--- config.mk ---
export PLATFORM = ihp-sg13g2
export DESIGN_NAME = fdc_sector_sequencer
export DESIGN_NICKNAME = d
export VERILOG_FILES = /design/src/rtl/fdc_sector_sequencer.sv
export SDC_FILE = /design/constraint.sdc
export NUM_CORES = 2
export LEC_CHECK = 0
export CORE_MARGIN = 20
export CORE_UTILIZATION = 35
export DETAILED_ROUTE_END_ITERATION = 8
export DONT_BUFFER_PORTS = 1
export PLACE_DENSITY = 0.5
export SLEW_MARGIN = 20
export SYNTH_ARGS = -nofsm -noshare
export SYNTH_HDL_FRONTEND = slang
export SYNTH_SLANG_ARGS = --single-unit
--- constraint.sdc ---
create_clock -name clk -period 2.5 [get_ports clk]
set_input_delay 0.5 -clock clk [delete_from_list [all_inputs] [get_ports clk]]
set_output_delay 0.5 -clock clk [all_outputs]
set_load 0.01 [all_outputs]
--- src/rtl/fdc_sector_sequencer.sv ---
// Single-sector transfer sequencer between the FDC command core and the host
// disk-image service, with one sector buffer and a host-stall timeout.
module fdc_sector_sequencer #(
  parameter int SECTOR_BYTES = 512,
  parameter int TIMEOUT      = 4000000
) (
  input  logic        clk,
  input  logic        rst,
  input  logic        req_valid,
  input  logic        req_write,
  input  logic        req_drive,
  input  logic        req_side,
  input  logic [6:0]  req_track,
  input  logic [7:0]  req_sector,
  output logic        req_ready,
  input  logic        fdc_rd_strobe,
  output logic [7:0]  fdc_rd_data,
  input  logic        fdc_wr_strobe,
  input  logic [7:0]  fdc_wr_data,
  output logic        done,
  output logic        error,
  output logic [31:0] disk_sr,
  input  logic [31:0] disk_cr,
  input  logic [7:0]  disk_data_in,
  input  logic        disk_data_clkin,
  output logic [7:0]  disk_data_out,
  input  logic        disk_data_clkout
);

  localparam int AW = $clog2(SECTOR_BYTES);
  localparam int PW = AW + 1;
  localparam logic [PW-1:0] LAST = PW'(SECTOR_BYTES - 1);
  localparam logic [23:0]   TERM = 24'(TIMEOUT - 1);

  typedef enum logic [3:0] {
    IDLE, RD_REQ, RD_FILL, RD_SERVE, WR_COLLECT, WR_REQ, WR_DRAIN, ACK_LOW, FAIL
  } state_t;

  state_t        state, state_n;
  logic [PW-1:0] ptr, ptr_n;
  logic [23:0]   timer, timer_n;
  logic          lat_write, lat_drive, lat_side;
  logic [6:0]    lat_track;
  logic [7:0]    lat_sector;
  logic          ack_armed;
  logic          clkin_q, clkout_q;
  logic          clkin_rise, clkout_rise;
  logic          latch, accept_ack, timed, timeout;
  logic          mem_we;
  logic [7:0]    mem_wdata;
  logic          sr_req;
  logic          ack, host_err;
  logic          unused_cr;

  logic [7:0] sector_mem [SECTOR_BYTES];

  assign ack         = disk_cr[31];
  assign host_err    = disk_cr[30];
  assign unused_cr   = ^disk_cr[29:0];
  assign clkin_rise  = disk_data_clkin & ~clkin_q;
  assign clkout_rise = disk_data_clkout & ~clkout_q;

  assign sr_req    = (state inside {RD_REQ, RD_FILL, WR_REQ, WR_DRAIN});
  assign req_ready = (state == IDLE);
  assign disk_sr   = {sr_req, lat_write, lat_drive, lat_side, lat_track, lat_sector, 13'b0};

  always_comb begin
    state_n    = state;
    ptr_n      = ptr;
    timer_n    = timer;
    latch      = 1'b0;
    accept_ack = 1'b0;
    mem_we     = 1'b0;
    mem_wdata  = 8'h00;
    timed      = (state inside {RD_REQ, RD_FILL, WR_REQ, WR_DRAIN, ACK_LOW});
    timeout    = timed && (timer == TERM);
    if (timed) timer_n = timer + 24'd1;

    case (state)
      IDLE: begin
        if (req_valid) begin
          latch   = 1'b1;
          ptr_n   = '0;
          state_n = req_write ? WR_COLLECT : RD_REQ;
        end
      end
      RD_REQ: begin
        if (ack && ack_armed) begin
          accept_ack = 1'b1;
          state_n    = host_err ? FAIL : RD_FILL;
        end else if (timeout) begin
          state_n = FAIL;
        end
      end
      // A byte edge wins over the terminal count and restarts the timer.
      RD_FILL: begin
        if (clkin_rise) begin
          mem_we    = 1'b1;
          mem_wdata = disk_data_in;
          timer_n   = '0;
          if (ptr == LAST) begin
            ptr_n   = '0;
            state_n = RD_SERVE;
          end else begin
            ptr_n = ptr + 1'b1;
          end
        end else if (timeout) begin
          state_n = FAIL;
        end
      end
      RD_SERVE: begin
        if (fdc_rd_strobe) begin
          ptr_n = ptr + 1'b1;
          if (ptr == LAST) state_n = ACK_LOW;
        end
      end
      WR_COLLECT: begin
        if (fdc_wr_strobe) begin
          mem_we    = 1'b1;
          mem_wdata = fdc_wr_data;
          if (ptr == LAST) begin
            ptr_n   = '0;
            state_n = WR_REQ;
          end else begin
            ptr_n = ptr + 1'b1;
          end
        end
      end
      WR_REQ: begin
        if (ack && ack_armed) begin
          accept_ack = 1'b1;
          state_n    = host_err ? FAIL : WR_DRAIN;
        end else if (timeout) begin
          state_n = FAIL;
        end
      end
      WR_DRAIN: begin
        if (clkout_rise) begin
          timer_n = '0;
          ptr_n   = ptr + 1'b1;
          if (ptr == LAST) state_n = ACK_LOW;
        end else if (timeout) begin
          state_n = FAIL;
        end
      end
      ACK_LOW: begin
        if (!ack) state_n = IDLE;
        else if (timeout) state_n = FAIL;
      end
      FAIL:    state_n = IDLE;
      default: state_n = IDLE;
    endcase

    if (state_n != state) timer_n = '0;
  end

  always_ff @(posedge clk) begin
    if (mem_we) sector_mem[ptr[AW-1:0]] <= mem_wdata;
  end

  // An ack still high from the previous transfer must be seen low before
  // the next request may consume it.
  always_ff @(posedge clk) begin
    clkin_q  <= disk_data_clkin;
    clkout_q <= disk_data_clkout;
    if (rst) begin
      state         <= IDLE;
      ptr           <= '0;
      timer         <= '0;
      lat_write     <= 1'b0;
      lat_drive     <= 1'b0;
      lat_side      <= 1'b0;
      lat_track     <= '0;
      lat_sector    <= '0;
      ack_armed     <= 1'b0;
      done          <= 1'b0;
      error         <= 1'b0;
      fdc_rd_data   <= '0;
      disk_data_out <= '0;
    end else begin
      state <= state_n;
      ptr   <= ptr_n;
      timer <= timer_n;
      if (latch) begin
        lat_write  <= req_write;
        lat_drive  <= req_drive;
        lat_side   <= req_side;
        lat_track  <= req_track;
        lat_sector <= req_sector;
      end
      if (!ack) ack_armed <= 1'b1;
      else if (accept_ack || state_n == FAIL) ack_armed <= 1'b0;
      done  <= (state == ACK_LOW) && (state_n == IDLE);
      error <= (state_n == FAIL);
      if (state == RD_SERVE) fdc_rd_data <= sector_mem[ptr[AW-1:0]];
      if (state == WR_DRAIN) disk_data_out <= sector_mem[ptr[AW-1:0]];
    end
  end

endmodule
--- ihp-sg13g2_excerpts/config.mk ---
# From ihp-sg13g2/config.mk (excerpt)
# A value set with ?= is a default, which the design's own settings replace.
export DONT_USE_CELLS += \
sg13g2_lgcp_1 \
sg13g2_sighold \
sg13g2_slgcp_1 \
sg13g2_dfrbp_2
export IO_PLACER_V ?= Metal2
export IO_PLACER_H ?= Metal3
export MIN_ROUTING_LAYER    ?= Metal2
export MAX_ROUTING_LAYER    ?= Metal5
--- ihp-sg13g2_excerpts/tech.lef ---
# From ihp-sg13g2/lef/sg13g2_tech.lef (excerpt)
LAYER Metal1
  TYPE ROUTING ;
  DIRECTION HORIZONTAL ;
  PITCH 0.42 ;
  WIDTH 0.16 ;
END Metal1
LAYER Metal2
  TYPE ROUTING ;
  DIRECTION VERTICAL ;
  PITCH 0.48 ;
  WIDTH 0.20 ;
END Metal2
LAYER Metal3
  TYPE ROUTING ;
  DIRECTION HORIZONTAL ;
  PITCH 0.42 ;
  WIDTH 0.20 ;
END Metal3
LAYER Metal4
  TYPE ROUTING ;
  DIRECTION VERTICAL ;
  PITCH 0.48 ;
  WIDTH 0.20 ;
END Metal4
LAYER Metal5
  TYPE ROUTING ;
  DIRECTION HORIZONTAL ;
  PITCH 0.42 ;
  WIDTH 0.20 ;
END Metal5
# From ihp-sg13g2/lef/sg13g2_stdcell.lef (excerpt)
SITE CoreSite
  CLASS CORE ;
  SIZE 0.48 BY 3.78 ;
END CoreSite
--- ihp-sg13g2_excerpts/setRC.tcl ---
# From ihp-sg13g2/setRC.tcl (excerpt)
# kohm/um and pF/um, for estimates until the routed wires are extracted.
set_layer_rc -layer Metal2 -resistance 2.53519E-03 -capacitance 1.69121E-04
set_layer_rc -layer Metal3 -resistance 1.54329E-03 -capacitance 1.82832E-04
set_layer_rc -layer Metal4 -resistance 6.31424E-04 -capacitance 1.66454E-04
set_layer_rc -layer Metal5 -resistance 6.84051E-04 -capacitance 8.57431E-05
set_wire_rc -signal -resistance 2.07259E-03 -capacitance 1.73072E-04
set_wire_rc -clock -resistance 2.48603E-03 -capacitance 1.44812E-04
--- ihp-sg13g2_excerpts/cells.lib ---
/* Excerpt of the cell library that the flow read, with its values unchanged. It holds, for a
   selection of cell families, the type with the most total area after synthesis. It also covers
   part of the worst setup path after synthesis. Some of that path's arcs have their delay table,
   with only the index points near the path's slews and loads. Of an arc's conditions, only those
   that set its delay on the path are kept. Everything else is left out. */
/* ihp-sg13g2/lib/sg13g2_stdcell_typ_1p20V_25C.lib */
library (sg13g2_stdcell_typ_1p20V_25C) {
  delay_model : table_lookup;
  capacitive_load_unit (1,pf);
  leakage_power_unit : "1pW";
  time_unit : "1ns";
  voltage_unit : "1V";
  nom_temperature : 25;
  nom_voltage : 1.2;
  operating_conditions (sg13g2_stdcell_typ_1p20V_25C) {
    process : 1;
    temperature : 25;
    voltage : 1.2;
  }
  lu_table_template (TIMING_DELAY_7x7ds1) {
    variable_1 : input_net_transition;
    variable_2 : total_output_net_capacitance;
  }
  cell (sg13g2_a221oi_1) {
    area : 14.5152;
    pin (Y) {
      direction : "output";
      function : "!((A1*A2)+(B1*B2)+C1)";
      max_capacitance : 0.3;
      timing () {
        related_pin : "A2";
        timing_sense : negative_unate;
        timing_type : combinational;
        when : "(A1 * !B1 * !B2 * !C1)";
        cell_fall (TIMING_DELAY_7x7ds1) {
          index_1 ("0.0186, 0.0966, 0.174");
          index_2 ("0.001, 0.0234");
          values ( \
            "0.0552026, 0.155315", \
            "0.0883934, 0.192661", \
            "0.112074, 0.226075" \
          );
        }
      }
    }
    pin (A1) {
      direction : "input";
      capacitance : 0.00296655;
      rise_capacitance : 0.00294125;
      fall_capacitance : 0.00299185;
    }
    pin (A2) {
      direction : "input";
      capacitance : 0.00300247;
      rise_capacitance : 0.00305076;
      fall_capacitance : 0.00295419;
    }
    pin (B1) {
      direction : "input";
      capacitance : 0.00292453;
      rise_capacitance : 0.00291621;
      fall_capacitance : 0.00293285;
    }
    pin (B2) {
      direction : "input";
      capacitance : 0.00302059;
      rise_capacitance : 0.00308525;
      fall_capacitance : 0.00295594;
    }
    pin (C1) {
      direction : "input";
      capacitance : 0.0028559;
      rise_capacitance : 0.00293337;
      fall_capacitance : 0.00277843;
    }
  }
  cell (sg13g2_buf_2) {
    area : 9.072;
    pin (X) {
      direction : "output";
      function : "A";
      max_capacitance : 0.6;
      timing () {
        related_pin : "A";
        timing_sense : positive_unate;
        timing_type : combinational;
        cell_fall (TIMING_DELAY_7x7ds1) {
          index_1 ("0.0186, 0.0966");
          index_2 ("0.001, 0.0468");
          values ( \
            "0.0610477, 0.122568", \
            "0.0973287, 0.160149" \
          );
        }
      }
    }
    pin (A) {
      direction : "input";
      capacitance : 0.00261926;
      rise_capacitance : 0.002663;
      fall_capacitance : 0.00257552;
    }
  }
  cell (sg13g2_dfrbpq_1) {
    area : 48.9888;
    cell_leakage_power : 510.516;
    pin (Q) {
      direction : "output";
      function : "IQ";
      max_capacitance : 0.3;
    }
    pin (CLK) {
      direction : "input";
      capacitance : 0.00276968;
      rise_capacitance : 0.00296935;
      fall_capacitance : 0.00253673;
    }
    pin (D) {
      direction : "input";
      capacitance : 0.00141962;
      rise_capacitance : 0.00140953;
      fall_capacitance : 0.00142972;
    }
    pin (RESET_B) {
      direction : "input";
      capacitance : 0.00508666;
      rise_capacitance : 0.00509659;
      fall_capacitance : 0.00507838;
    }
    ff (IQ,IQN) {
      clear : "RESET_B'";
      clocked_on : "CLK";
      next_state : "D";
    }
  }
  cell (sg13g2_inv_1) {
    area : 5.4432;
    pin (Y) {
      direction : "output";
      function : "!(A)";
      max_capacitance : 0.3;
      timing () {
        related_pin : "A";
        timing_sense : negative_unate;
        timing_type : combinational;
        cell_fall (TIMING_DELAY_7x7ds1) {
          index_1 ("0.0186, 0.0966");
          index_2 ("0.001, 0.0234");
          values ( \
            "0.0198838, 0.0721482", \
            "0.0396842, 0.11785" \
          );
        }
      }
    }
    pin (A) {
      direction : "input";
      capacitance : 0.00286745;
      rise_capacitance : 0.0029192;
      fall_capacitance : 0.00281571;
    }
  }
  cell (sg13g2_mux4_1) {
    area : 38.1024;
    cell_leakage_power : 464.975;
    pin (X) {
      direction : "output";
      function : "(A0*(!S0*!S1))+(A1*(S0*!S1))+(A2*(!S0*S1))+(A3*(S0*S1))";
      max_capacitance : 0.3;
    }
    pin (A0) {
      direction : "input";
      capacitance : 0.0027824;
      rise_capacitance : 0.00282588;
      fall_capacitance : 0.00273892;
    }
    pin (A1) {
      direction : "input";
      capacitance : 0.00275974;
      rise_capacitance : 0.00280055;
      fall_capacitance : 0.00271894;
    }
    pin (A2) {
      direction : "input";
      capacitance : 0.00278105;
      rise_capacitance : 0.0028228;
      fall_capacitance : 0.0027393;
    }
    pin (A3) {
      direction : "input";
      capacitance : 0.00284281;
      rise_capacitance : 0.00288339;
      fall_capacitance : 0.00280222;
    }
    pin (S0) {
      direction : "input";
      capacitance : 0.00824878;
      rise_capacitance : 0.00983066;
      fall_capacitance : 0.0066669;
    }
    pin (S1) {
      direction : "input";
      capacitance : 0.00501805;
      rise_capacitance : 0.0050733;
      fall_capacitance : 0.0049628;
    }
  }
  cell (sg13g2_nor2_2) {
    area : 10.8864;
    pin (Y) {
      direction : "output";
      function : "!(A+B)";
      max_capacitance : 0.3;
      timing () {
        related_pin : "A";
        timing_sense : negative_unate;
        timing_type : combinational;
        cell_rise (TIMING_DELAY_7x7ds1) {
          index_1 ("0.0186, 0.0966");
          index_2 ("0.001, 0.0234");
          values ( \
            "0.0393946, 0.106203", \
            "0.0627281, 0.136898" \
          );
        }
      }
    }
    pin (A) {
      direction : "input";
      capacitance : 0.00580332;
      rise_capacitance : 0.0057576;
      fall_capacitance : 0.00584904;
    }
    pin (B) {
      direction : "input";
      capacitance : 0.00560432;
      rise_capacitance : 0.00575112;
      fall_capacitance : 0.00545751;
    }
  }
  cell (sg13g2_o21ai_1) {
    area : 9.072;
    cell_leakage_power : 126.64;
    pin (Y) {
      direction : "output";
      function : "!((A1+A2)*B1)";
      max_capacitance : 0.3;
      timing () {
        related_pin : "A1";
        timing_sense : negative_unate;
        timing_type : combinational;
        cell_rise (TIMING_DELAY_7x7ds1) {
          index_1 ("0.0186, 0.0966, 0.174");
          index_2 ("0.001, 0.0234, 0.039");
          values ( \
            "0.0668415, 0.223627, 0.330984", \
            "0.0953483, 0.256032, 0.363672", \
            "0.113884, 0.283765, 0.391799" \
          );
        }
      }
    }
    pin (A1) {
      direction : "input";
      capacitance : 0.00337155;
      rise_capacitance : 0.00346418;
      fall_capacitance : 0.00327892;
    }
    pin (A2) {
      direction : "input";
      capacitance : 0.0033406;
      rise_capacitance : 0.00352754;
      fall_capacitance : 0.00315366;
    }
    pin (B1) {
      direction : "input";
      capacitance : 0.00320963;
      rise_capacitance : 0.00329962;
      fall_capacitance : 0.00311964;
    }
  }
  cell (sg13g2_xnor2_1) {
    area : 14.5152;
    pin (Y) {
      direction : "output";
      function : "!(A^B)";
      max_capacitance : 0.3;
      timing () {
        related_pin : "B";
        timing_sense : non_unate;
        timing_type : combinational;
        cell_rise (TIMING_DELAY_7x7ds1) {
          index_1 ("0.0186, 0.0966");
          index_2 ("0.001, 0.0234");
          values ( \
            "0.04714, 0.18021", \
            "0.0754391, 0.216223" \
          );
        }
      }
    }
    pin (A) {
      direction : "input";
      capacitance : 0.00562179;
      rise_capacitance : 0.00565498;
      fall_capacitance : 0.0055886;
    }
    pin (B) {
      direction : "input";
      capacitance : 0.00508831;
      rise_capacitance : 0.00510961;
      fall_capacitance : 0.00506701;
    }
  }
}
---- Yosys cells after proc, flatten, opt, wreduce, memory -nomap -nowiden ----
Memories as Yosys holds them, arrays and structs flattened. A register that Yosys moved wholly into a read port is not among the register bits.
Index checks and enable logic that the tools add are counted.
operators by class
  add/sub/neg operators ................... 2
  equality and inequality tests ........... 17
  mux-type cells .......................... 43
  bitwise operators ....................... 4
  reduce and logical (&&, ||, !) cells .... 12
operators with widths
  cell                                                                count
  24-bit two-way mux                                                  3
  10-bit two-way mux                                                  6
  4-bit two-way mux                                                   14
  10-bit one-hot mux with 5 select lines                              1
  24-bit one-hot mux with 2 select lines                              1
  4-bit one-hot mux with 8 select lines                               1
  24-bit by 1-bit adder with 24-bit output (second input constant)    1
  24-bit by 22-bit == test with 1-bit output (second input constant)  1
  9-bit two-way mux                                                   2
  4-bit by 3-bit == test with 1-bit output (second input constant)    4
  8-bit two-way mux                                                   2
  8-bit one-hot mux with 2 select lines                               1
  10-bit by 1-bit adder with 10-bit output (second input constant)    1
  10-bit by 9-bit == test with 1-bit output (second input constant)   1
  1-bit two-way mux                                                   10
  2-bit != test (second input constant)                               5
  5-bit nonzero test                                                  2
  4-bit by 2-bit == test with 1-bit output (second input constant)    2
  4-bit logical NOT                                                   2
  6-bit AND reduction                                                 1
  4-bit by 1-bit == test with 1-bit output (second input constant)    1
  4-bit == test (second input constant)                               1
  4-bit != test                                                       1
  4-bit nonzero test                                                  1
  other kinds (8)                                                     13
word-level totals
  register bits ........................... 77
  bits in writable memories ............... 4,096
  bits of input ports ..................... 73
  output and inout bits ................... 51
  logic and storage cells ................. 94
  memories kept ........................... 1
memories
  name        depth  bits a word  read ports  clocked after memory_dff  write ports  RTL line  source
  sector_mem  512    8            1           1                         1            55        logic [7:0] sector_mem [SECTOR_BYTES];

---- Longest topological paths before layout ----
  word-level depth ........................ 10
  gate-level depth with buffers ........... 16
  gate-level depth less buffers ........... 8

---- Least setup slack after synthesis ----
OpenSTA, ideal clock, no wires.
  path kind ............................... input-to-reg
  from .................................... in fdc_wr_strobe
  to ...................................... reg timer[5]
  setup time .............................. 0.120 ns
  arrival ................................. 1.698 ns
  data required time ...................... 2.380 ns
  slack ................................... 0.682 ns
  stages on the path ...................... 12
  buffers on the path ..................... 4
  cell sequence ........................... inv_1 -> nor4_2 -> buf_8 -> o21ai_1 -> buf_2 -> o21ai_1 -> a221oi_1 -> xnor2_1 -> nand4_1 -> buf_4 -> buf_16 -> nor2_2
between the ends
  cells in the longest elaborated chain, start to end .. 4
ends and longest elaborated chain
  what                                   RTL line  source
  start, declared                        18        input logic fdc_wr_strobe,
  4-bit two-way mux                      118       if (fdc_wr_strobe) begin
  4-bit one-hot mux with 8 select lines  79        case (state)
  4-bit != test                          154       if (state_n != state) timer_n = '0;
  2-bit OR reduction (no line)           n/a
  end signal, assigned                   183       timer <= timer_n;
  end, declared                          41        logic [23:0] timer, timer_n;
No other way between the ends.
A chain may end at the register's enable or synchronous reset.

---- Use of the excerpt's cells after synthesis ----
cells by type
  library cell                   count   area (sq um)
  dfrbpq_1                       4,181   204,822.2
  mux4_1                         982     37,416.6
  o21ai_1                        2,732   24,784.7
  buf_2                          530     4,808.2
  a221oi_1                       92      1,335.4
  nor2_2                         20      217.7
  inv_1                          35      190.5
  xnor2_1                        12      174.2
  types not in the excerpt (32)  9,421   85,521.7
  total                          18,005  359,271.1

---- Slew, load and delay along the worst setup path after synthesis ----
OpenSTA, ideal clock, no wires.
start of the path
  path kind ............................... input-to-reg
  arrival at the input port ............... 0.5000 ns
arc by arc
  library cell  arc      transitions   input slew (ns)  fanout  load capacitance (pF)  cell delay (ns)
  inv_1         A to Y   rise to fall  0.0000           2       0.0087                 0.0310
  nor4_2        C to Y   fall to rise  0.0291           3       0.0169                 0.1904
  buf_8         A to X   rise to rise  0.2017           10      0.0321                 0.1374
  o21ai_1       A1 to Y  rise to fall  0.0376           1       0.0026                 0.0597
  buf_2         A to X   fall to fall  0.0376           9       0.0278                 0.1061
  o21ai_1       A1 to Y  fall to rise  0.0549           1       0.0030                 0.0946
  a221oi_1      A2 to Y  rise to fall  0.0743           2       0.0079                 0.1107
  xnor2_1       B to Y   fall to rise  0.0960           1       0.0031                 0.0887
  nand4_1       C to Y   rise to fall  0.0817           1       0.0036                 0.1206
  buf_4         A to X   fall to fall  0.0876           6       0.0458                 0.1270
  buf_16        A to X   fall to fall  0.0506           10      0.0585                 0.0886
  nor2_2        A to Y   fall to rise  0.0278           1       0.0014                 0.0434
at the end point
  arrival ................................. 1.6982 ns
  data required time ...................... 2.3799 ns
  slack ................................... 0.6817 ns

==> metrics.txt <==
status=complete, but fails checks; violated checks=fanout limit, setup timing; number of well taps=0; Clock Tree Root=buf_16; type of origin of the critical path=register; RSZ-0062 raised after global routing=true; CTS Buf Count=720; area grow syn2layout=23.1%; Clk Latency, worst-skew pair=610 ps; DRC Markers=0; CTS Buffer Depth=5; number of core rows=267; fmax=348 MHz; Hold Path Class=input pin to register; multi-input logic area=129000 um2; MaxCap Viol Count=0; vias per cell=6.15; Pwr Density=361 nW/um2; Required @ worst endpoint=2950 ps; final hold violation count=0; CTS tree=done; initial core utilization=0.351; GP Congestion=0.497; Metal3 WL=479000 um; DRT Pass-1 Iters=5; Worst R2R Setup Slack=-380 ps; final setup fails=16; register area share after synthesis=0.570; synth cell count leaders=4181 x dfrbpq_1, 3130 x nand2_1, 2732 x o21ai_1, 1960 x nor2_1, 1661 x a21oi_1; total number of vias=151000; critical path type=register to register; Top-Level Pins=124; Worst Setup EP=fdc_rd_data[0]$_SDFFE_PP0P_; crit path DAT=3330 ps; total grt overflow=0; nets=24700; initial DRC count=9668; global-route wire length before repair=1360000 um; dominant synthesized flop cell=dfrbpq_1; largest net degree at the start of global routing=30; PortBufs=0; Reg area=205000 um2; Synth Instances=18000; Metal4 wire length=39700 um; Yosys reg bits=4181; Metal2 wire length=477000 um; type of destination of the critical path=register; core area=1020000 um2; post-DP HPWL=788000 um; Mean Syn Cell Area=20.0 um2; Pwr Total=160 mW; filler instances=59900; min Tclk post-route=2880 ps; max-fanout violation count=8; Reg2Reg Depth=16; die width=1050 um; post-synth cell types=40; Worst Tran Pin Value=676 ps; Final Max Slew Viols=0; fin util=0.433; initial antenna violation count=59; Die Ht=1050 um; Final Worst Setup Slack=-376 ps; share of layout cells above drive strength 1=0.109; Leakage=39000 nW; Yosys top cell area share=0.570; Reg2Reg Capture Point=fdc_rd_data[0]$_SDFFE_PP0P_; max_slew headroom=0.731; top post-synthesis cells by area=dfrbpq_1 57%, mux4_1 10%, o21ai_1 6.9%, nand2_1 6.3%, a21oi_1 4.2%; Syn. warnings=1; die area=1110000 um2; vias in the first global route=150000; area leader, netlist=dfrbpq_1; clk sink count=4181; Post-Route Skew=34.5 ps; Crit Path Max Fanout=7; final worst path period share=1.15; Mapped Area=359000 um2; Routed Antenna Nets=0; Wirelength per Cell=40.6 um; Tot GR Track Use=0.112; Peak VDD IR=24800 uV; Clock Pin Slew Worst Setup and Hold Paths=30 ps; CTS H-tree depth=7; WL final=1000000 um; setup TNS=-3140 ps; dominant cell by count in the synthesized netlist=dfrbpq_1
-- report_power, final --
group	internal [mW]	switching, mW	total, mW
Sequential	90.9	0.0757	90.9
Clock	42.6	22.0	64.7
Combinational	1.49	2.50	4.00
-- cell type report --
type,instances,share of cell area
diodes,36,0.000443
multi-input cells,11600,0.292
repair buffers,3807,0.100
clock buffers,732,0.0750
inverters,35,0.000451
flip-flops and latches,4181,0.463
tie cells,4194,0.0688
-- logic make-up (layout without fill, tap and decap cells) --
family	count (synthesis)	in the layout	synth area share
flip-flops	4181	4181	0.570
other	2	4230	0.0000404
XOR/XNOR	28	28	0.00113
AO/OA/AOI/OAI	4704	4704	0.121
buffers and inverters	2176	4574	0.0717
multiplexers	1216	1216	0.116
AND/OR/NAND/NOR	5698	5698	0.120
-- how the worst min path moves through the flow --
stage                                 start                            end  slack [ps]  depth (start not counted)
2_1_floorplan  sector_mem[263][3]$_DFFE_PP_   sector_mem[263][3]$_DFFE_PP_         260                          2
3_3_place_gp   sector_mem[281][0]$_DFFE_PP_   sector_mem[281][0]$_DFFE_PP_         270                          2
3_5_place_dp   sector_mem[398][0]$_DFFE_PP_   sector_mem[398][0]$_DFFE_PP_         270                          2
4_1_cts                     disk_data_clkin                clkin_q$_DFF_P_           3                          1
5_1_grt                                 rst  disk_data_out[1]$_SDFFE_PP0P_          30                          2
6_report                                rst  disk_data_out[1]$_SDFFE_PP0P_         150                          2
-- through the flow --
stage	hold WS (ps)	instance area, um2	setup WS (ps)	instances
2_1_floorplan	260	390000	682	22200
3_3_place_gp	270	405000	-1190	23800
3_5_place_dp	275	405000	-1160	23800
4_1_cts	2.88	442000	-487	24600
5_1_grt	30.6	442000	-508	24600
6_report	145	442000	-376	24600
-- what timing repair did --
action | in CTS | in global routing
pin swaps | 70 | 35
endpoints found under the setup margin | 42 | 103
hold buffers | 50 | 0
setup buffers | 35 | 18
gates resized for setup | 281 | 59
endpoints found under the hold margin | 44 | 0
-- critical path: stages (launching register included) --
cell and delay (ps):
dfrbpq_2 210, buf_16 100, buf_8 90, buf_8 60, buf_8 100, buf_16 100
buf_16 80, buf_4 130, mux4_1 330, nand4_1 120, and4_1 190, nand4_1 220
a221oi_1 430, buf_4 240, o21ai_1 100, nand4_1 120, o21ai_1 90
-- sequential cells by signal, summed over array words and instances, names as in the netlist, named ones only --
signal         flops
ack_armed          1
clkin_q            1
clkout_q           1
disk_data_out      8
done               1
error              1
fdc_rd_data        8
lat_drive          1
lat_sector         8
lat_side           1
lat_track          7
lat_write          1
ptr               10
sector_mem      4096
state              3
timer             24
-- metal layers --
layer,track usage,vias to the layer above,part of all wire
Metal1,-,75600,-
Metal4,0.00298,143,0.040
Metal5,0.000979,-,0.0039
Metal3,0.198,3744,0.48
Metal2,0.250,72100,0.48
-- cell usage in the layout (no fill, tap or decap), types with 8 or more instances in the layout --
| cell type | n |
|---|---|
| a21o_1 | 21 |
| a21oi_1 | 1652 |
| a21oi_2 | 9 |
| a221oi_1 | 92 |
| a22oi_1 | 193 |
| and2_1 | 39 |
| and3_1 | 9 |
| and4_1 | 12 |
| antennanp | 36 |
| buf_1 | 1901 |
| buf_16 | 820 |
| buf_2 | 712 |
| buf_4 | 611 |
| buf_8 | 445 |
| dfrbpq_1 | 4178 |
| dlygate4sd3_1 | 50 |
| inv_1 | 32 |
| mux2_1 | 229 |
| mux4_1 | 982 |
| nand2_1 | 3124 |
| nand2b_1 | 127 |
| nand3_1 | 106 |
| nand3b_1 | 19 |
| nand4_1 | 57 |
| nor2_1 | 1947 |
| nor2_2 | 33 |
| nor2b_1 | 52 |
| nor3_1 | 58 |
| nor4_1 | 31 |
| nor4_2 | 20 |
| o21ai_1 | 2732 |
| or2_1 | 21 |
| or3_1 | 8 |
| or4_1 | 11 |
| tiehi | 4181 |
| tielo | 13 |
| xnor2_1 | 12 |
| xor2_1 | 16 |
Note: power is estimated with default switching activity, not from simulation.
